Note: the PDK is modified. The flow below ran on IHP SG13G2 with a modified .lib file, in which the cells' delays, pin capacitances and power were randomly rescaled. The results are therefore not those of the original IHP SG13G2. The other PDK files (.lef, .gds, wire RC) are unchanged.

--- src/rtl/fp_normalizer.sv ---
// Two-stage valid/ready normalizer: leading-zero count in S1, shift and exponent adjust in S2.
// Optional macro NORM_DENORM_EN turns exponent underflow into a denormal instead of flush-to-zero.
module fp_normalizer (
  input  logic        clk,
  input  logic        rst_n,
  input  logic        in_valid,
  output logic        in_ready,
  input  logic        in_sign,
  input  logic [7:0]  in_exp,
  input  logic [23:0] in_mant,
  output logic        out_valid,
  input  logic        out_ready,
  output logic        out_sign,
  output logic [7:0]  out_exp,
  output logic [22:0] out_frac,
  output logic        out_zero,
  output logic        out_uflow,
  output logic        busy
);

  // Leading-zero count; returns 23 for both 0 and 1, so zero is flagged separately.
  function automatic logic [5:0] priencoder(input logic [23:0] mant);
    logic [5:0] lzc;
    lzc = 6'd23;
    for (int i = 0; i < 24; i++) begin
      if (mant[i]) begin
        lzc = 6'(23 - i);
      end
    end
    return lzc;
  endfunction

  logic        s1_valid_r;
  logic        s1_sign_r;
  logic [7:0]  s1_exp_r;
  logic [22:0] s1_mant_r;
  logic [5:0]  s1_lzc_r;
  logic        s1_zero_r;

  logic        s2_valid_r;
  logic        s2_sign_r;
  logic [7:0]  s2_exp_r;
  logic [22:0] s2_frac_r;
  logic        s2_zero_r;
  logic        s2_uflow_r;

  logic        s1_adv_s;
  logic        accept_s;
  logic [7:0]  nx_exp_s;
  logic [22:0] nx_frac_s;
  logic        nx_zero_s;
  logic        nx_uflow_s;
`ifdef NORM_DENORM_EN
  logic [7:0]  sh_s;
`endif

  assign s1_adv_s = s1_valid_r & (~s2_valid_r | out_ready);
  assign in_ready = ~s1_valid_r | s1_adv_s;
  assign accept_s = in_valid & in_ready;

  // Stage 1: capture the input fields with their leading-zero count.
  always_ff @(posedge clk or negedge rst_n) begin
    if (!rst_n) begin
      s1_valid_r <= 1'b0;
      s1_sign_r  <= 1'b0;
      s1_exp_r   <= 8'd0;
      s1_mant_r  <= 23'd0;
      s1_lzc_r   <= 6'd0;
      s1_zero_r  <= 1'b0;
    end else begin
      if (accept_s) begin
        s1_valid_r <= 1'b1;
        s1_sign_r  <= in_sign;
        s1_exp_r   <= in_exp;
        // Bit 23 always shifts out of the fraction, so it need not be kept.
        s1_mant_r  <= in_mant[22:0];
        s1_lzc_r   <= priencoder(in_mant);
        s1_zero_r  <= (in_mant == 24'd0);
      end else if (s1_adv_s) begin
        s1_valid_r <= 1'b0;
      end else begin
        s1_valid_r <= s1_valid_r;
      end
    end
  end

  // Stage 2 datapath: normal shift, zero, or underflow handling.
  always_comb begin
    nx_exp_s   = 8'd0;
    nx_frac_s  = 23'd0;
    nx_zero_s  = 1'b0;
    nx_uflow_s = 1'b0;
`ifdef NORM_DENORM_EN
    sh_s       = 8'd0;
`endif
    if (s1_zero_r) begin
      nx_zero_s = 1'b1;
    end else if (s1_exp_r > {2'b00, s1_lzc_r}) begin
      nx_exp_s  = s1_exp_r - {2'b00, s1_lzc_r};
      nx_frac_s = s1_mant_r << s1_lzc_r;
    end else begin
      nx_uflow_s = 1'b1;
`ifdef NORM_DENORM_EN
      sh_s      = (s1_exp_r == 8'd0) ? 8'd0 : (s1_exp_r - 8'd1);
      nx_frac_s = s1_mant_r << sh_s;
`else
      nx_zero_s = 1'b1;
`endif
    end
  end

  // Stage 2 register: loads on S1 advance, empties when consumed without refill.
  always_ff @(posedge clk or negedge rst_n) begin
    if (!rst_n) begin
      s2_valid_r <= 1'b0;
      s2_sign_r  <= 1'b0;
      s2_exp_r   <= 8'd0;
      s2_frac_r  <= 23'd0;
      s2_zero_r  <= 1'b0;
      s2_uflow_r <= 1'b0;
    end else begin
      if (s1_adv_s) begin
        s2_valid_r <= 1'b1;
        s2_sign_r  <= s1_sign_r;
        s2_exp_r   <= nx_exp_s;
        s2_frac_r  <= nx_frac_s;
        s2_zero_r  <= nx_zero_s;
        s2_uflow_r <= nx_uflow_s;
      end else if (out_ready) begin
        s2_valid_r <= 1'b0;
      end else begin
        s2_valid_r <= s2_valid_r;
      end
    end
  end

  assign out_valid = s2_valid_r;
  assign out_sign  = s2_sign_r;
  assign out_exp   = s2_exp_r;
  assign out_frac  = s2_frac_r;
  assign out_zero  = s2_zero_r;
  assign out_uflow = s2_uflow_r;
  assign busy      = s1_valid_r | s2_valid_r;

endmodule
--- config.mk ---
export PLATFORM = ihp-sg13g2
export DESIGN_NAME = fp_normalizer
export DESIGN_NICKNAME = d
export VERILOG_FILES = /design/src/rtl/fp_normalizer.sv
export SDC_FILE = /design/constraint.sdc
export NUM_CORES = 1
export LEC_CHECK = 0
export ABC_AREA = 0
export BUFFER_PORTS_ARGS = -buffer_cell sg13g2_buf_2
export CORE_MARGIN = 22
export CORE_UTILIZATION = 45
export DETAILED_ROUTE_END_ITERATION = 8
export LIB_FILES = /design/modified/sg13g2_stdcell_typ_1p20V_25C.lib
export PLACE_DENSITY = 0.66
export SYNTH_ARGS = -nofsm -noshare
export SYNTH_HDL_FRONTEND = slang
export SYNTH_SLANG_ARGS = --single-unit
export TNS_END_PERCENT = 30
--- constraint.sdc ---
create_clock -name clk -period 1.5 [get_ports clk]
set_clock_uncertainty 0.05 [all_clocks]
set_input_delay 0.3 -clock clk [delete_from_list [all_inputs] [get_ports clk]]
set_output_delay 0.3 -clock clk [all_outputs]
set_load 0.02 [all_outputs]
--- ihp-sg13g2_excerpts/config.mk ---
# Some lines of ihp-sg13g2/config.mk
# The design's config.mk overrides what is set with ?=.
export DONT_USE_CELLS += \
sg13g2_lgcp_1 \
sg13g2_sighold \
sg13g2_slgcp_1 \
sg13g2_dfrbp_2
export IO_PLACER_V ?= Metal2
export IO_PLACER_H ?= Metal3
export MIN_ROUTING_LAYER    ?= Metal2
export MAX_ROUTING_LAYER    ?= Metal5
--- ihp-sg13g2_excerpts/tech.lef ---
# Some lines of ihp-sg13g2/lef/sg13g2_tech.lef
LAYER Metal1
  TYPE ROUTING ;
  DIRECTION HORIZONTAL ;
  PITCH 0.42 ;
  WIDTH 0.16 ;
END Metal1
LAYER Metal2
  TYPE ROUTING ;
  DIRECTION VERTICAL ;
  PITCH 0.48 ;
  WIDTH 0.20 ;
END Metal2
LAYER Metal3
  TYPE ROUTING ;
  DIRECTION HORIZONTAL ;
  PITCH 0.42 ;
  WIDTH 0.20 ;
END Metal3
LAYER Metal4
  TYPE ROUTING ;
  DIRECTION VERTICAL ;
  PITCH 0.48 ;
  WIDTH 0.20 ;
END Metal4
LAYER Metal5
  TYPE ROUTING ;
  DIRECTION HORIZONTAL ;
  PITCH 0.42 ;
  WIDTH 0.20 ;
END Metal5
# Some lines of ihp-sg13g2/lef/sg13g2_stdcell.lef
SITE CoreSite
  CLASS CORE ;
  SIZE 0.48 BY 3.78 ;
END CoreSite
--- ihp-sg13g2_excerpts/setRC.tcl ---
# Some lines of ihp-sg13g2/setRC.tcl
# kohm/um and pF/um, for estimates until the routed wires are extracted.
set_layer_rc -layer Metal2 -resistance 2.53519E-03 -capacitance 1.69121E-04
set_layer_rc -layer Metal3 -resistance 1.54329E-03 -capacitance 1.82832E-04
set_layer_rc -layer Metal4 -resistance 6.31424E-04 -capacitance 1.66454E-04
set_layer_rc -layer Metal5 -resistance 6.84051E-04 -capacitance 8.57431E-05
set_wire_rc -signal -resistance 2.07259E-03 -capacitance 1.73072E-04
set_wire_rc -clock -resistance 2.48603E-03 -capacitance 1.44812E-04
--- ihp-sg13g2_excerpts/modified/cells.lib ---
/* Modified .lib (not the original IHP SG13G2 values) */
/* An excerpt, not the whole library; the values are the modified ones that the flow read. It holds,
   for a selection of cell families, the type with the most instances after synthesis (run 1). Some
   cells of the worst setup path after synthesis (run 1) are included. Some of that path's arcs have
   their delay table, with only the index points near the path's slews and loads. Of an arc's
   conditions, only those that set its delay on the path are kept. The other tables are samples, cut
   to their first index points. Other cells, attributes and tables are omitted. */
/* /design/modified/sg13g2_stdcell_typ_1p20V_25C.lib (modified) */
library (sg13g2_stdcell_typ_1p20V_25C) {
  delay_model : table_lookup;
  capacitive_load_unit (1,pf);
  leakage_power_unit : "1pW";
  time_unit : "1ns";
  voltage_unit : "1V";
  nom_voltage : 1.2;
  power_lut_template (POWER_7x7ds1) {
    variable_1 : input_transition_time;
    variable_2 : total_output_net_capacitance;
  }
  lu_table_template (TIMING_DELAY_7x7ds1) {
    variable_1 : input_net_transition;
    variable_2 : total_output_net_capacitance;
  }
  power_lut_template (passive_POWER_7x1ds1) {
    variable_1 : input_transition_time;
  }
  cell (sg13g2_a21oi_1) {
    area : 9.072;
    cell_leakage_power : 68.6862;
    pin (Y) {
      direction : "output";
      function : "!((A1*A2)+B1)";
      max_capacitance : 0.3;
    }
    pin (A1) {
      direction : "input";
      capacitance : 0.00310434;
    }
    pin (A2) {
      direction : "input";
      capacitance : 0.00314097;
    }
    pin (B1) {
      direction : "input";
      capacitance : 0.00296464;
    }
  }
  cell (sg13g2_a221oi_1) {
    area : 14.5152;
    pin (Y) {
      direction : "output";
      function : "!((A1*A2)+(B1*B2)+C1)";
      max_capacitance : 0.3;
      timing () {
        related_pin : "B1";
        timing_sense : negative_unate;
        timing_type : combinational;
        when : "(A1 * !A2 * B2 * !C1)";
        cell_rise (TIMING_DELAY_7x7ds1) {
          index_1 ("0.0186, 0.0966");
          index_2 ("0.001, 0.0234, 0.039");
          values ( \
            "0.0773028, 0.239948, 0.351367", \
            "0.0989051, 0.26402, 0.375923" \
          );
        }
      }
    }
    pin (A1) {
      direction : "input";
      capacitance : 0.00305555;
    }
    pin (A2) {
      direction : "input";
      capacitance : 0.00309254;
    }
    pin (B1) {
      direction : "input";
      capacitance : 0.00301227;
    }
    pin (B2) {
      direction : "input";
      capacitance : 0.00311121;
    }
    pin (C1) {
      direction : "input";
      capacitance : 0.00294158;
    }
  }
  cell (sg13g2_and2_1) {
    area : 9.072;
    cell_leakage_power : 75.6855;
    pin (X) {
      direction : "output";
      function : "(A*B)";
      max_capacitance : 0.3;
      timing () {
        related_pin : "B";
        timing_sense : positive_unate;
        timing_type : combinational;
        cell_fall (TIMING_DELAY_7x7ds1) {
          index_1 ("0.0186, 0.0966, 0.174");
          index_2 ("0.001, 0.0234");
          values ( \
            "0.0755771, 0.145097", \
            "0.11976, 0.190671", \
            "0.14866, 0.221229" \
          );
        }
      }
    }
    pin (A) {
      direction : "input";
      capacitance : 0.00284767;
    }
    pin (B) {
      direction : "input";
      capacitance : 0.00284045;
    }
  }
  cell (sg13g2_buf_1) {
    area : 7.2576;
    cell_leakage_power : 103.698;
    pin (X) {
      direction : "output";
      function : "A";
      max_capacitance : 0.3;
    }
    pin (A) {
      direction : "input";
      capacitance : 0.00237656;
    }
  }
  cell (sg13g2_buf_16) {
    area : 45.36;
    pin (X) {
      direction : "output";
      function : "A";
      max_capacitance : 4.8;
      timing () {
        related_pin : "A";
        timing_sense : positive_unate;
        timing_type : combinational;
        cell_rise (TIMING_DELAY_7x7ds1) {
          index_1 ("0.0186, 0.0966");
          index_2 ("0.001, 0.3744, 0.624");
          values ( \
            "0.0486936, 0.11305, 0.151383", \
            "0.0814407, 0.146835, 0.185087" \
          );
        }
      }
    }
    pin (A) {
      direction : "input";
      capacitance : 0.0179024;
    }
  }
  cell (sg13g2_dfrbpq_1) {
    area : 48.9888;
    cell_leakage_power : 530.937;
    pin (Q) {
      direction : "output";
      function : "IQ";
      max_capacitance : 0.3;
      timing () {
        related_pin : "CLK";
        timing_sense : non_unate;
        timing_type : rising_edge;
        cell_rise (TIMING_DELAY_7x7ds1) {
          index_1 ("0.0186, 0.0966");
          index_2 ("0.001, 0.0234");
          values ( \
            "0.181322, 0.257005", \
            "0.224904, 0.301254" \
          );
        }
      }
    }
    pin (CLK) {
      direction : "input";
      capacitance : 0.00326822;
      internal_power () {
        rise_power (passive_POWER_7x1ds1) {
          index_1 ("0.0186, 0.0966");
          values ( \
            "0.0114887, 0.0110869" \
          );
        }
      }
    }
    pin (D) {
      direction : "input";
      capacitance : 0.00167515;
    }
    pin (RESET_B) {
      direction : "input";
      capacitance : 0.00600226;
    }
    ff (IQ,IQN) {
      clear : "RESET_B'";
      clocked_on : "CLK";
      next_state : "D";
    }
  }
  cell (sg13g2_inv_1) {
    area : 5.4432;
    cell_leakage_power : 37.8019;
    pin (Y) {
      direction : "output";
      function : "!(A)";
      max_capacitance : 0.3;
      timing () {
        related_pin : "A";
        timing_sense : negative_unate;
        timing_type : combinational;
        cell_rise (TIMING_DELAY_7x7ds1) {
          index_1 ("0.0186, 0.0966, 0.174");
          index_2 ("0.001, 0.0234");
          values ( \
            "0.0230325, 0.0950845", \
            "0.0446134, 0.142664", \
            "0.0553944, 0.180354" \
          );
        }
      }
    }
    pin (A) {
      direction : "input";
      capacitance : 0.00283878;
    }
  }
  cell (sg13g2_mux2_1) {
    area : 18.144;
    cell_leakage_power : 142.877;
    pin (X) {
      direction : "output";
      function : "(!S*A0)+(S*A1)";
      max_capacitance : 0.3;
      internal_power () {
        related_pin : "S";
        rise_power (POWER_7x7ds1) {
          index_1 ("0.0186, 0.0966, 0.174");
          index_2 ("0.001, 0.0234");
          values ( \
            "0.0137059, 0.0142806", \
            "0.013568, 0.0141136", \
            "0.0135209, 0.0139595" \
          );
        }
      }
    }
    pin (A0) {
      direction : "input";
      capacitance : 0.00364252;
    }
    pin (A1) {
      direction : "input";
      capacitance : 0.00377884;
    }
    pin (S) {
      direction : "input";
      capacitance : 0.00661591;
    }
  }
  cell (sg13g2_mux4_1) {
    area : 38.1024;
    pin (X) {
      direction : "output";
      function : "(A0*(!S0*!S1))+(A1*(S0*!S1))+(A2*(!S0*S1))+(A3*(S0*S1))";
      max_capacitance : 0.3;
      timing () {
        related_pin : "A1";
        timing_sense : positive_unate;
        timing_type : combinational;
        cell_fall (TIMING_DELAY_7x7ds1) {
          index_1 ("0.0186, 0.0966, 0.174");
          index_2 ("0.001, 0.0234, 0.039");
          values ( \
            "0.116484, 0.173752, 0.201959", \
            "0.138482, 0.195798, 0.224311", \
            "0.156018, 0.213755, 0.242184" \
          );
        }
      }
    }
    pin (A0) {
      direction : "input";
      capacitance : 0.00364494;
    }
    pin (A1) {
      direction : "input";
      capacitance : 0.00361526;
    }
    pin (A2) {
      direction : "input";
      capacitance : 0.00364318;
    }
    pin (A3) {
      direction : "input";
      capacitance : 0.00372408;
    }
    pin (S0) {
      direction : "input";
      capacitance : 0.0108059;
    }
    pin (S1) {
      direction : "input";
      capacitance : 0.00657365;
    }
  }
  cell (sg13g2_nand2_1) {
    area : 7.2576;
    cell_leakage_power : 41.4353;
    pin (Y) {
      direction : "output";
      function : "!(A*B)";
      max_capacitance : 0.3;
      timing () {
        related_pin : "A";
        timing_sense : negative_unate;
        timing_type : combinational;
        cell_rise (TIMING_DELAY_7x7ds1) {
          index_1 ("0.0186, 0.0966, 0.174");
          index_2 ("0.001, 0.0234");
          values ( \
            "0.0206734, 0.0790429", \
            "0.0397721, 0.117857", \
            "0.0493032, 0.14861" \
          );
        }
      }
    }
    pin (A) {
      direction : "input";
      capacitance : 0.00297251;
    }
    pin (B) {
      direction : "input";
      capacitance : 0.00306746;
    }
  }
  cell (sg13g2_nor2_1) {
    area : 7.2576;
    cell_leakage_power : 80.4358;
    pin (Y) {
      direction : "output";
      function : "!(A+B)";
      max_capacitance : 0.3;
      timing () {
        related_pin : "A";
        timing_sense : negative_unate;
        timing_type : combinational;
        cell_rise (TIMING_DELAY_7x7ds1) {
          index_1 ("0.0186, 0.0966, 0.174");
          index_2 ("0.001, 0.0234, 0.039");
          values ( \
            "0.0343973, 0.141792, 0.215411", \
            "0.0538007, 0.167313, 0.241179", \
            "0.0643438, 0.189581, 0.264389" \
          );
        }
      }
    }
    pin (A) {
      direction : "input";
      capacitance : 0.00398329;
    }
    pin (B) {
      direction : "input";
      capacitance : 0.00382397;
    }
  }
  cell (sg13g2_o21ai_1) {
    area : 9.072;
    cell_leakage_power : 117.775;
    pin (Y) {
      direction : "output";
      function : "!((A1+A2)*B1)";
      max_capacitance : 0.3;
      timing () {
        related_pin : "A2";
        timing_sense : negative_unate;
        timing_type : combinational;
        cell_fall (TIMING_DELAY_7x7ds1) {
          index_1 ("0.0966, 0.174, 0.3294");
          index_2 ("0.001, 0.0234");
          values ( \
            "0.0625656, 0.168741", \
            "0.0752713, 0.197652", \
            "0.0903018, 0.244209" \
          );
        }
      }
      internal_power () {
        related_pin : "B1";
        rise_power (POWER_7x7ds1) {
          index_1 ("0.0186, 0.0966");
          index_2 ("0.001, 0.0234, 0.039");
          values ( \
            "0.00229577, 0.00299195, 0.00298162", \
            "0.00208786, 0.002672, 0.00272482" \
          );
        }
      }
    }
    pin (A1) {
      direction : "input";
      capacitance : 0.0043493;
    }
    pin (A2) {
      direction : "input";
      capacitance : 0.00430937;
    }
    pin (B1) {
      direction : "input";
      capacitance : 0.00414042;
    }
  }
  cell (sg13g2_or2_1) {
    area : 9.072;
    cell_leakage_power : 111.448;
    pin (X) {
      direction : "output";
      function : "(A+B)";
      max_capacitance : 0.3;
      timing () {
        related_pin : "A";
        timing_sense : positive_unate;
        timing_type : combinational;
        cell_rise (TIMING_DELAY_7x7ds1) {
          index_1 ("0.0186, 0.0966, 0.174");
          index_2 ("0.001, 0.0234, 0.039");
          values ( \
            "0.045657, 0.0990962, 0.134277", \
            "0.0757596, 0.129623, 0.164846", \
            "0.0951726, 0.14974, 0.18493" \
          );
        }
      }
    }
    pin (A) {
      direction : "input";
      capacitance : 0.00274031;
    }
    pin (B) {
      direction : "input";
      capacitance : 0.0025498;
    }
  }
  cell (sg13g2_xnor2_1) {
    area : 14.5152;
    cell_leakage_power : 107.122;
    pin (Y) {
      direction : "output";
      function : "!(A^B)";
      max_capacitance : 0.3;
      timing () {
        related_pin : "A";
        timing_sense : non_unate;
        timing_type : combinational;
        cell_rise (TIMING_DELAY_7x7ds1) {
          index_1 ("0.0186, 0.0966");
          index_2 ("0.001, 0.0234");
          values ( \
            "0.0375333, 0.128626", \
            "0.0565371, 0.150822" \
          );
        }
      }
    }
    pin (A) {
      direction : "input";
      capacitance : 0.00618397;
    }
    pin (B) {
      direction : "input";
      capacitance : 0.00559714;
    }
  }
}
# results with the modified .lib
## After elaboration in Yosys (flattened, before gate mapping)

Index checks and enable logic that the tools add are counted.

| word-level totals | value |
|---|---|
| flip-flop bits (word level) | 75 |
| bits of input ports | 37 |
| output and inout bits | 37 |
| word-level logic and storage cells | 59 |

| cells by class | value |
|---|---|
| add/sub/neg operators | 1 |
| order comparisons | 1 |
| shift operators | 1 |
| muxes and demuxes | 34 |
| bitwise gates (word level) | 7 |
| reduce and logical (&&, ||, !) cells | 3 |

Operators by type and width:

| kind | count |
|---|---|
| $mux 6 | 22 |
| $mux 23 | 2 |
| $logic_not 24->1 | 1 |
| $shl 23x6->23 | 1 |
| $mux 8 | 2 |
| $gt 8x6->1 | 1 |
| $mux 1 | 8 |
| $sub 8x6->8 | 1 |
| $reduce_bool 2->1 | 2 |
| $or 1x1->1 | 3 |
| $and 1x1->1 | 2 |
| $not 1->1 | 2 |

## Longest topological paths before layout

Gate-level depths: netlist (run 1).

| depth | value |
|---|---|
| depth after elaboration | 23 |
| depth in mapped cells | 9 |
| depth with buffers taken out | 6 |

## Worst setup path after synthesis (run 1)

No wires, ideal clock.

| timing path | value |
|---|---|
| path type | reg2reg |
| start | register s1_lzc_r[0] |
| end | register s2_frac_r[17], in the netlist out_frac[17] |
| library setup time | 145 ps |
| arrival | 1093 ps |
| data required time | 1305 ps |
| path slack | 212 ps |
| cell stages (with the launch flop) | 8 |
| cell sequence | dfrbpq_1 -> buf_16 -> buf_1 -> mux2_1 -> mux4_1 -> and2_1 -> a221oi_1 -> o21ai_1 |

| between the ends | value |
|---|---|
| word-level cells in the longest chain between the ends | 3 |

Ends and longest elaborated chain:

| what | RTL line | source |
|---|---|---|
| start, declared | 37 | `logic [5:0] s1_lzc_r;` |
| start signal, assigned | 77 | `s1_lzc_r <= priencoder(in_mant);` |
| $shl 23x6->23 or $gt 8x6->1 (tied branches) | 100, 98 |  |
| $mux 23 (*) | 98 | `end else if (s1_exp_r > {2'b00, s1_lzc_r}) begin` |
| $mux 23 (*) | 96 | `if (s1_zero_r) begin` |
| end signal, assigned | 126 | `s2_frac_r <= nx_frac_s;` |
| end, declared | 43 | `logic [22:0] s2_frac_r;` |

Every way passes the cells marked *; elsewhere a longest branch is shown, timed or not.
A chain may end at the register's enable or synchronous reset.

## Final worst setup path (run 1)

| timing path | value |
|---|---|
| start | register s1_exp_r[0] |
| end | register s2_exp_r[1], in the netlist out_exp[1] |

| between the ends | value |
|---|---|
| word-level cells in the longest chain between the ends | 3 |

Ends and longest elaborated chain:

| what | RTL line | source |
|---|---|---|
| start, declared | 35 | `logic [7:0] s1_exp_r;` |
| start signal, assigned | 74 | `s1_exp_r <= in_exp;` |
| $sub 8x6->8 or $gt 8x6->1 (tied branches) | 99, 98 |  |
| $mux 8 (*) | 98 |  |
| $mux 8 (*) | 96 |  |
| end signal, assigned | 125 | `s2_exp_r <= nx_exp_s;` |
| end, declared | 42 | `logic [7:0] s2_exp_r;` |

Marks and branches as above.

## The excerpt's cells in the synthesized netlist (run 1)

Cells by type:

| cell type | count | area (um2) |
|---|---|---|
| dfrbpq_1 | 74 | 3625.2 |
| mux2_1 | 67 | 1215.6 |
| o21ai_1 | 67 | 607.8 |
| nand2_1 | 52 | 377.4 |
| inv_1 | 25 | 136.1 |
| buf_1 | 23 | 166.9 |
| nor2_1 | 22 | 159.7 |
| a21oi_1 | 19 | 172.4 |
| and2_1 | 17 | 154.2 |
| a221oi_1 | 9 | 130.6 |
| or2_1 | 9 | 81.6 |
| mux4_1 | 8 | 304.8 |
| xnor2_1 | 5 | 72.6 |
| buf_16 | 1 | 45.4 |
| other types (21) | 102 | 1121.1 |
| total | 500 | 8371.5 |

## Slew, load and delay along the worst setup path after synthesis (run 1)

No wires, ideal clock.

| start of the path | value |
|---|---|
| path type | reg2reg |
| launch clock arrival | 0.0000 ns |

Arc by arc:

| cell type | arc | edges | input slew (ns) | load capacitance (pF) | arc delay (ns) |
|---|---|---|---|---|---|
| dfrbpq_1 | CLK->Q | rise->rise | 0.0000 | 0.0182 | 0.2289 |
| buf_16 | A->X | rise->rise | 0.0965 | 0.0531 | 0.0905 |
| buf_1 | A->X | rise->rise | 0.0265 | 0.0604 | 0.1930 |
| mux2_1 | S->X | rise->fall | 0.2200 | 0.0145 | 0.1744 |
| mux4_1 | A1->X | fall->fall | 0.0490 | 0.0028 | 0.1296 |
| and2_1 | B->X | fall->fall | 0.0277 | 0.0070 | 0.0995 |
| a221oi_1 | B1->Y | fall->rise | 0.0418 | 0.0046 | 0.1096 |
| o21ai_1 | A2->Y | rise->fall | 0.1040 | 0.0017 | 0.0671 |

| at the end point | value |
|---|---|
| arrival | 1.0927 ns |
| data required time | 1.3048 ns |
| path slack | 0.2121 ns |

# results with the modified .lib
==> results.yml, run 1 <==
job:
  maxCapViolCount: 0
drt:
  route.metal4.wl_um: 546
  first_iter_violations: 203
  firstDrtPassIters: 4
  wl_metal3_um: 8200
  drt_wl_total_um: 17000
  drc: 0
  drt-metal2-wl_um: 8250
  drtAntennaViolNets: 0
  routed_via_density: 6.35
  vias: 3993
  wire_per_inst_um: 27.1
timing:
  final.setup.tns_ps: 0
  hold_viol_final: 0
  finalMaxSlewViolations: 0
  max_slew.worst_pin.slew_ps: 263
  setup_viol_count_final: 0
  grt_setup_unrepaired: "no"
  fanout_violations: 1
  clock.fmax_mhz: 715
  min_period_ps: 1400
  fin_crit_sh: 0.932
  relSlewSlack: 0.895
setup_path:
  end_kind: "register"
  cp.required_ps: 1590
  cp_cell_sequence: "nand2b_2 -> and4_2 -> nor3_2 -> buf_8 -> a21oi_1 -> a21oi_2 -> buf_1 -> o21ai_1"
  crit_fanout: 7
  crit_slowest_cell: "dfrbpq_1"
  slowest_delay_ps: 260
  worstPathArrival_ps: 1480
  startpoint_type: "register"
  critPathKind: "reg -> reg"
floorplanning:
  chipWidth_um: 180
  tapCellCount: 0
  io_pins: 74
  start_util: 0.466
  coreArea_mm2: 0.0180
  die-area_mm2: 0.0325
  die_h_um: 180
  row_count: 35
logic_synthesis:
  synth_fp_nets: 537
  synth_top_area_frac: 0.433
  syn_area_mm2: 0.00837
  avgSynthCellArea_um2: 16.7
  ys_seq_area_frac: 0.433
  syn-instance-count: 500
  ys_seq_elements: 74
  synth_top_area_cell: "dfrbpq_1"
  synth_area_leaders: "dfrbpq_1 (43%), mux2_1 (15%), o21ai_1 (7.3%), nand2_1 (4.5%), mux4_1 (3.6%)"
  yosys_warnings: 1
  ys_types: 35
clock_network:
  clock_latency_ps: 290
  cts_sinks: 74
  cts-root-buf: "buf_4"
  htree_levels: 4
  clk_transition_reported_paths_ps: 30
  cts_made_buffers: 17
  cts_hold_buf: 0
  cts_tree: "done"
  clk_path_buf_depth: 2
min_path:
  hp-class: "in -> reg"
placed_design:
  placed_cells: 603
  hpwl_um: 13800
  port_buffers: 73
  gp_congestion: 0.519
layout:
  final_cell_mix: "buf_2 (80), dfrbpq_1 (72), o21ai_1 (67), mux2_1 (67), buf_1 (54)"
  drive_above_1_share: 0.188
  fin_nets: 662
  mostFrequentLayoutCell: "buf_2"
  area_growth_pct: 16.6
  n_antenna_cell: 0
  fin_cells: 629
status:
  status: "finished with violations"
  violations: "max-fanout violations"
power:
  vdd_ir_drop_max_mv: 5.03
  leakage_uw: 0.478
  power_density_mw_per_mm2: 748
global_route:
  first_global_vias: 4178
  grt_max_degree: 17
  grtUsageTotal: 0.0699
  grt_overflow: 0
  grt_pass1_wl_um: 26500
  antenna_found_initial: 0
==> power by group <==
group | total, uW | internal (uW) | switching [uW]
clock network | 2060 | 1470 | 589
registers | 3440 | 3260 | 177
logic | 1800 | 991 | 813
==> layout make-up <==
cell class | count | area, um2
repair buffers | 141 | 1260
clock buffers | 23 | 479
multi-input cells | 366 | 4260
inverters | 25 | 136
flip-flops and latches | 74 | 3630
fillers | 1008 | 8210
==> metal layers <==
metal,share of wire,track usage,vias up
Metal1,-,-,2083
Metal3,0.48,0.119,84
Metal2,0.48,0.165,1824
Metal4,0.032,0.000548,2
Metal5,0.0016,0,-
==> synth_stat cells <==
cell      number
inv_1         25
xnor2_1        5
a221oi_1       9
buf_8          2
nor3_1        12
nor2b_1       11
nand4_1        6
a22oi_1        4
or2_1          9
nor2_1        22
a21o_1        10
or3_1          3
nand2b_2       1
nand2b_1      12
dfrbpq_1      74
nor3_2         1
nand3b_1       3
xor2_1         1
and4_1         1
and2_1        17
buf_2          7
a21oi_1       19
mux4_1         8
buf_1         23
mux2_1        67
and3_1         4
o21ai_1       67
a21oi_2        3
and4_2         1
nand2_1       52
nor4_1         1
or4_1          3
buf_16         1
nand3_1       14
buf_4          2
==> metrics by stage <==
stage / instance area [um2] / power [uW] / worst slack (ps) / utilization / hold WS (ps)
2_1_floorplan: 8370 / 4660 / 212 / - / 251
3_3_place_gp: 9240 / 5220 / 80.2 / 0.514 / 260
3_5_place_dp: 9240 / 5250 / 22.9 / 0.514 / 263
4_1_cts: 9720 / 7340 / 15.5 / 0.541 / 105
5_1_grt: 9760 / 7590 / 4.94 / 0.543 / 95.1
6_report: 9760 / 7300 / 102 / 0.543 / 122
==> logic make-up (layout without fill, tap and decap cells) <==
kind of cell	Yosys count	in the layout	synth area share
simple gates	173	173	0.182
flops	74	74	0.433
buf+inv	60	189	0.0583
xor+xnor	6	6	0.0104
mux	75	75	0.182
compound gates	112	112	0.134
==> critical path, delay by kind of cell (launching register included) <==
kind                   cells  cell delay (ps)
buffers and inverters      2              210
and+or+nand+nor            3              450
DFF                        1              260
AOI/OAI and AO/OA          3              280
==> state kept, by name, summed over array words and instances, names as in the netlist, 5 cells and up <==
| register | flops |
|---|---|
| out_exp | 8 |
| out_frac | 23 |
| s1_exp_r | 8 |
| s1_lzc_r | 5 |
| s1_mant_r | 23 |
==> path summary, 6_finish.rpt <==
check / from / end / slack, ps / cells after the start
setup / recovery: s1_exp_r[0]$_DFFE_PN0P_ / out_exp[1]$_DFFE_PN0P_ / 100 / 8
hold / removal: in_exp[4] / s1_exp_r[4]$_DFFE_PN0P_ / 120 / 2
setup reg to reg: s1_exp_r[0]$_DFFE_PN0P_ / out_exp[1]$_DFFE_PN0P_ / 100 / 8
hold reg to reg: out_frac[19]$_DFFE_PN0P_ / out_frac[19]$_DFFE_PN0P_ / 270 / 2
max in group asynchronous: rst_n / s1_exp_r[5]$_DFFE_PN0P_ / 800 / 3
min in group asynchronous: rst_n / s1_lzc_r[2]$_DFFE_PN0P_ / 210 / 1
==> timing repair <==
action / in CTS / in global routing
setup buffers: 0 / 3
resized for setup: 0 / 2
endpoints found under the setup margin: 0 / 32
Note: power is estimated with default switching activity, not from simulation.
==> run 2, diff against run 1 <==
--- a/config.mk
+++ b/config.mk
@@ -7,7 +7,6 @@
 export LEC_CHECK = 0
 export ABC_AREA = 0
 export BUFFER_PORTS_ARGS = -buffer_cell sg13g2_buf_2
-export CORE_MARGIN = 22
 export CORE_UTILIZATION = 45
 export DETAILED_ROUTE_END_ITERATION = 8
 export LIB_FILES = /design/modified/sg13g2_stdcell_typ_1p20V_25C.lib
==> constraint.sdc (replaced) <==
create_clock -name clk -period 1.5 [get_ports clk]
set_clock_uncertainty 0.05 [all_clocks]
set_input_delay 0.3 -clock clk [delete_from_list [all_inputs] [get_ports clk]]
set_output_delay 0.3 -clock clk [all_outputs]
set_load 0.1 [all_outputs]
# results with the modified .lib
==> results.yml, run 2 (synthesized netlist as in run 1, its figures left out) <==
job:
  maxCapViolCount: 0
setup_path:
  crit_fanout: 7
  timing.rr.start: "s1_lzc_r[0]$_DFFE_PN0P_"
  rr_endpoint: "out_frac[17]$_DFFE_PN0P_"
  worstPathArrival_ps: 1490
  critPathKind: "reg -> reg"
  critPathLaunch: "s1_lzc_r[0]$_DFFE_PN0P_"
  r2r_setup_slack_ps: 110
  startpoint_type: "register"
  rr_worst_depth: 7
  endpoint: "out_frac[17]$_DFFE_PN0P_"
  cp.required_ps: 1610
  end_kind: "register"
power:
  pwr-share-comb: 0.310
  vdd_ir_drop_max_mv: 11.5
  switching_power_uw: 2330
  p_seq_frac: 0.421
  leakage_uw: 0.477
  power_density_mw_per_mm2: 827
  p_int_uw: 5860
  p_sw_frac: 0.284
  pwr-share-clk: 0.270
layout:
  mostFrequentLayoutCell: "buf_2"
  drive_above_1_share: 0.199
  fin_nets: 663
  nFillCells: 987
  area_growth_pct: 18.2
  fin_util: 0.551
  finalInstanceArea_mm2: 0.00990
  n_antenna_cell: 0
  final_cell_mix: "buf_2 (82), dfrbpq_1 (70), o21ai_1 (67), mux2_1 (67), buf_1 (58)"
global_route:
  first_global_vias: 4277
  antenna_found_initial: 0
  grt_pass1_wl_um: 26500
  grt_max_degree: 17
  grtUsageTotal: 0.0793
  grt_overflow: 0
timing:
  setup_viol_count_final: 0
  fanout_violations: 1
  fin_crit_sh: 0.924
  max_slew.worst_pin.slew_ps: 297
  relSlewSlack: 0.882
  finalMaxSlewViolations: 0
  final.setup.tns_ps: 0
  hold_viol_final: 0
  worst_slack_ps: 114
  grt_setup_unrepaired: "no"
  min_period_ps: 1390
  clock.fmax_mhz: 722
floorplanning:
  io_pins: 74
  coreArea_mm2: 0.0180
  start_util: 0.466
  chipWidth_um: 171
  die-area_mm2: 0.0294
  row_count: 35
  die_h_um: 171
  tapCellCount: 0
drt:
  firstDrtPassIters: 4
  routed_via_density: 6.31
  vias: 4032
  wire_per_inst_um: 26.2
  drt_wl_total_um: 16700
  first_iter_violations: 208
  drtAntennaViolNets: 0
  drc: 0
clock_network:
  htree_levels: 4
  cts_made_buffers: 17
  clock_latency_ps: 300
  cts-root-buf: "buf_4"
  cts_hold_buf: 0
  clk_path_buf_depth: 2
  cts_tree: "done"
  cts_sinks: 74
  clk_transition_reported_paths_ps: 30
placed_design:
  post-place-ws_ps: 18.5
  gp_congestion: 0.499
  port_buffers: 73
  dpl_cell_area_mm2: 0.00926
  hpwl_um: 13500
min_path:
  hp-class: "in -> reg"
status:
  violations: "max-fanout violations"
  status: "finished with violations"
run 2: cell count changes in the layout (fill, tap and decap cells not counted):
cell,previous run,this run
inv_2,0,1
inv_1,25,24
buf_4,10,11
dfrbpq_2,2,4
dfrbpq_1,72,70
buf_1,54,58
buf_2,80,82
buf_8,20,23
run 2: worst max-delay path, cell delays in order (launching register included):
cell	delay, ps
dfrbpq_2	240
buf_4	110
buf_1	180
mux2_1	180
mux4_1	150
and2_1	120
a221oi_1	130
o21ai_1	80
run 2: area by class of cell:
| cell class | count | area, um2 | share of cell area |
|---|---|---|---|
| Sequential cell | 74 | 3630 | 0.367 |
| Timing Repair Buffer | 142 | 1320 | 0.134 |
| Inverter | 25 | 138 | 0.0139 |
| Multi-Input combinational cell | 366 | 4260 | 0.430 |
| Clock buffer | 32 | 544 | 0.0550 |
run 2: power groups by stage:
stage               Sequential, uW  Combinational (uW)  Clock [uW]
finish                        3440                2540        2210
global route                  3480                2670        2330
CTS                           3450                2510        2230
detailed placement            3470                2510           0
global placement              3450                2490           0
floorplan                     4250                1130           0
run 2: how the worst min path moves through the flow:
stage | slack (ps) | start | end | cells past startpoint
after floorplan | 250 | s1_mant_r[22]$_DFFE_PN0P_ | s1_mant_r[22]$_DFFE_PN0P_ | 2
after global placement | 260 | out_exp[3]$_DFFE_PN0P_ | out_exp[3]$_DFFE_PN0P_ | 2
after detailed placement | 260 | out_frac[19]$_DFFE_PN0P_ | out_frac[19]$_DFFE_PN0P_ | 2
after CTS | 100 | in_exp[4] | s1_exp_r[4]$_DFFE_PN0P_ | 2
after global routing | 80 | in_exp[4] | s1_exp_r[4]$_DFFE_PN0P_ | 2
final | 110 | in_exp[4] | s1_exp_r[4]$_DFFE_PN0P_ | 2
run 2: through the flow:
step	total power [uW]	cells	hold WS [ps]
after floorplan	5370	500	251
after global placement	5940	598	262
after detailed placement	5980	598	262
after CTS	8190	630	100
after global routing	8480	639	80.6
final	8190	639	109
run 2: layer usage:
layer	track usage	wire (um)	vias up
Metal1	-	-	2092
Metal2	0.185	8270	1872
Metal3	0.137	8140	68
Metal4	0	338	0
Metal5	0	0	-
run 2: timing repair:
action                                  CTS  global route
endpoints found under the setup margin    0            23
setup buffers                             0             9
gates resized for setup                   0             9
==> run 3, diff against run 2 <==
==> constraint.sdc (replaced) <==
create_clock -name clk -period 1.3 [get_ports clk]
set_clock_uncertainty 0.05 [all_clocks]
set_input_delay 0.26 -clock clk [delete_from_list [all_inputs] [get_ports clk]]
set_output_delay 0.26 -clock clk [all_outputs]
set_load 0.1 [all_outputs]
# results with the modified .lib
==> results.yml, run 3 (synthesized netlist as in run 1, its figures left out) <==
timing:
  fanout_violations: 1
  final.setup.tns_ps: -12.3
  setup_viol_count_final: 2
  hold_viol_final: 0
  grt_setup_unrepaired: "yes"
  relSlewSlack: 0.860
  worst_slack_ps: -11.4
  fin_crit_sh: 1.01
  max_slew.worst_pin.slew_ps: 350
  min_period_ps: 1310
  finalMaxSlewViolations: 0
  clock.fmax_mhz: 763
drt:
  first_iter_violations: 144
  wl_metal3_um: 8220
  wire_per_inst_um: 25.6
  route.metal4.wl_um: 442
  top_layer_used: "Metal5"
  drt-metal2-wl_um: 8560
  vias: 4193
  drt_wl_total_um: 17200
  drtAntennaViolNets: 0
  drc: 0
  firstDrtPassIters: 4
  routed_via_density: 6.24
setup_path:
  rr_worst_depth: 8
  worstPathArrival_ps: 1400
  cp.required_ps: 1390
  slowest_delay_ps: 250
  crit_slowest_cell: "dfrbpq_2"
  crit_fanout: 8
  critPathKind: "reg -> reg"
  startpoint_type: "register"
  critPathLaunch: "s1_lzc_r[2]$_DFFE_PN0P_"
  cp_cell_sequence: "buf_2 -> xnor2_1 -> nand4_1 -> buf_2 -> o21ai_1 -> a21oi_2 -> o21ai_1 -> nand3_1"
  timing.rr.start: "s1_lzc_r[2]$_DFFE_PN0P_"
  end_kind: "register"
floorplanning:
  chipWidth_um: 171
  tapCellCount: 0
  io_pins: 74
  start_util: 0.466
  row_count: 35
  coreArea_mm2: 0.0180
  die-area_mm2: 0.0294
  die_h_um: 171
min_path:
  hp-class: "in -> reg"
  hold_depth: 2
  holdCritStartpoint: "in_exp[2]"
placed_design:
  hpwl_um: 13800
  port_buffers: 73
  gp_congestion: 0.505
  post-place-ws_ps: -68.0
  dpl_cell_area_mm2: 0.00948
clock_network:
  clk_transition_reported_paths_ps: 30
  cts_hold_buf: 0
  cts_made_buffers: 17
  cts-root-buf: "buf_4"
  cts_sinks: 74
  clock_latency_ps: 300
  cts_tree: "done"
  clk_path_buf_depth: 2
  htree_levels: 4
power:
  power_density_mw_per_mm2: 933
  vdd_ir_drop_max_mv: 7.86
  leakage_uw: 0.460
global_route:
  first_global_vias: 4315
  grt_pass1_wl_um: 27100
  grt_max_degree: 17
  grt_overflow: 0
  grtUsageTotal: 0.0806
  antenna_found_initial: 0
layout:
  multi_input_area_mm2: 0.00427
  drive_above_1_share: 0.235
  area.sequential_mm2: 0.00364
  finalInstanceArea_mm2: 0.0103
  final_cell_mix: "buf_2 (98), o21ai_1 (67), buf_1 (67), dfrbpq_1 (67), mux2_1 (66)"
  nFillCells: 979
  fin_nets: 696
  n_antenna_cell: 0
  area_growth_pct: 22.5
  mostFrequentLayoutCell: "buf_2"
job:
  maxCapViolCount: 0
status:
  status: "finished with violations"
  violations: "max-fanout violations, negative setup slack"
run 3: cell count changes in the layout (fill, tap and decap cells not counted), sizes merged:
cell and delta:
buf +33
run 3: repair_timing:
action,in CTS,in global routing
setup buffers,5,12
hold endpoints to repair,0,0
resized for setup,5,24
pin swaps,5,28
endpoints found under the setup margin,33,33
run 3: per-stage QoR:
stage	power [uW]	std cells	util	hold WS, ps
2_1_floorplan	6200	500	-	251
3_3_place_gp	6930	623	0.528	260
3_5_place_dp	6960	623	0.528	263
4_1_cts	9540	660	0.561	58.9
5_1_grt	9910	672	0.571	38.5
6_report	9560	672	0.571	74.5
run 3: routing by layer:
| layer | vias up | global-route usage |
|---|---|---|
| Metal1 | 2154 | - |
| Metal2 | 1944 | 0.190 |
| Metal3 | 87 | 0.137 |
| Metal4 | 8 | 0 |
| Metal5 | - | 0 |
run 3: critical path, delay by kind of cell (launching register included):
kind	cells	cell delay (ps)
buf+inv	2	200
simple gates	2	250
flops	1	250
xor+xnor	1	80
compound gates	3	330
run 3: path summary, 6_finish.rpt:
kind	to	slack, ps
max reg2reg	out_frac[15]$_DFFE_PN0P_	-10
max	out_frac[15]$_DFFE_PN0P_	-10
min reg2reg	out_exp[2]$_DFFE_PN0P_	270
min in group asynchronous	s1_mant_r[20]$_DFFE_PN0P_	130
min	s1_exp_r[2]$_DFFE_PN0P_	70
max in group asynchronous	s1_exp_r[7]$_DFFE_PN0P_	670
run 3: where the power goes:
part | switching [uW] | internal (uW)
clock | 713 | 1820
combinational | 1790 | 1270
sequential | 196 | 3770
run 3: layout make-up:
type,count,share of cell area
multi-input combinational,366,0.417
sequential,74,0.355
timing repair buffer,175,0.162
clock buffer,32,0.0531
inverter,25,0.0134
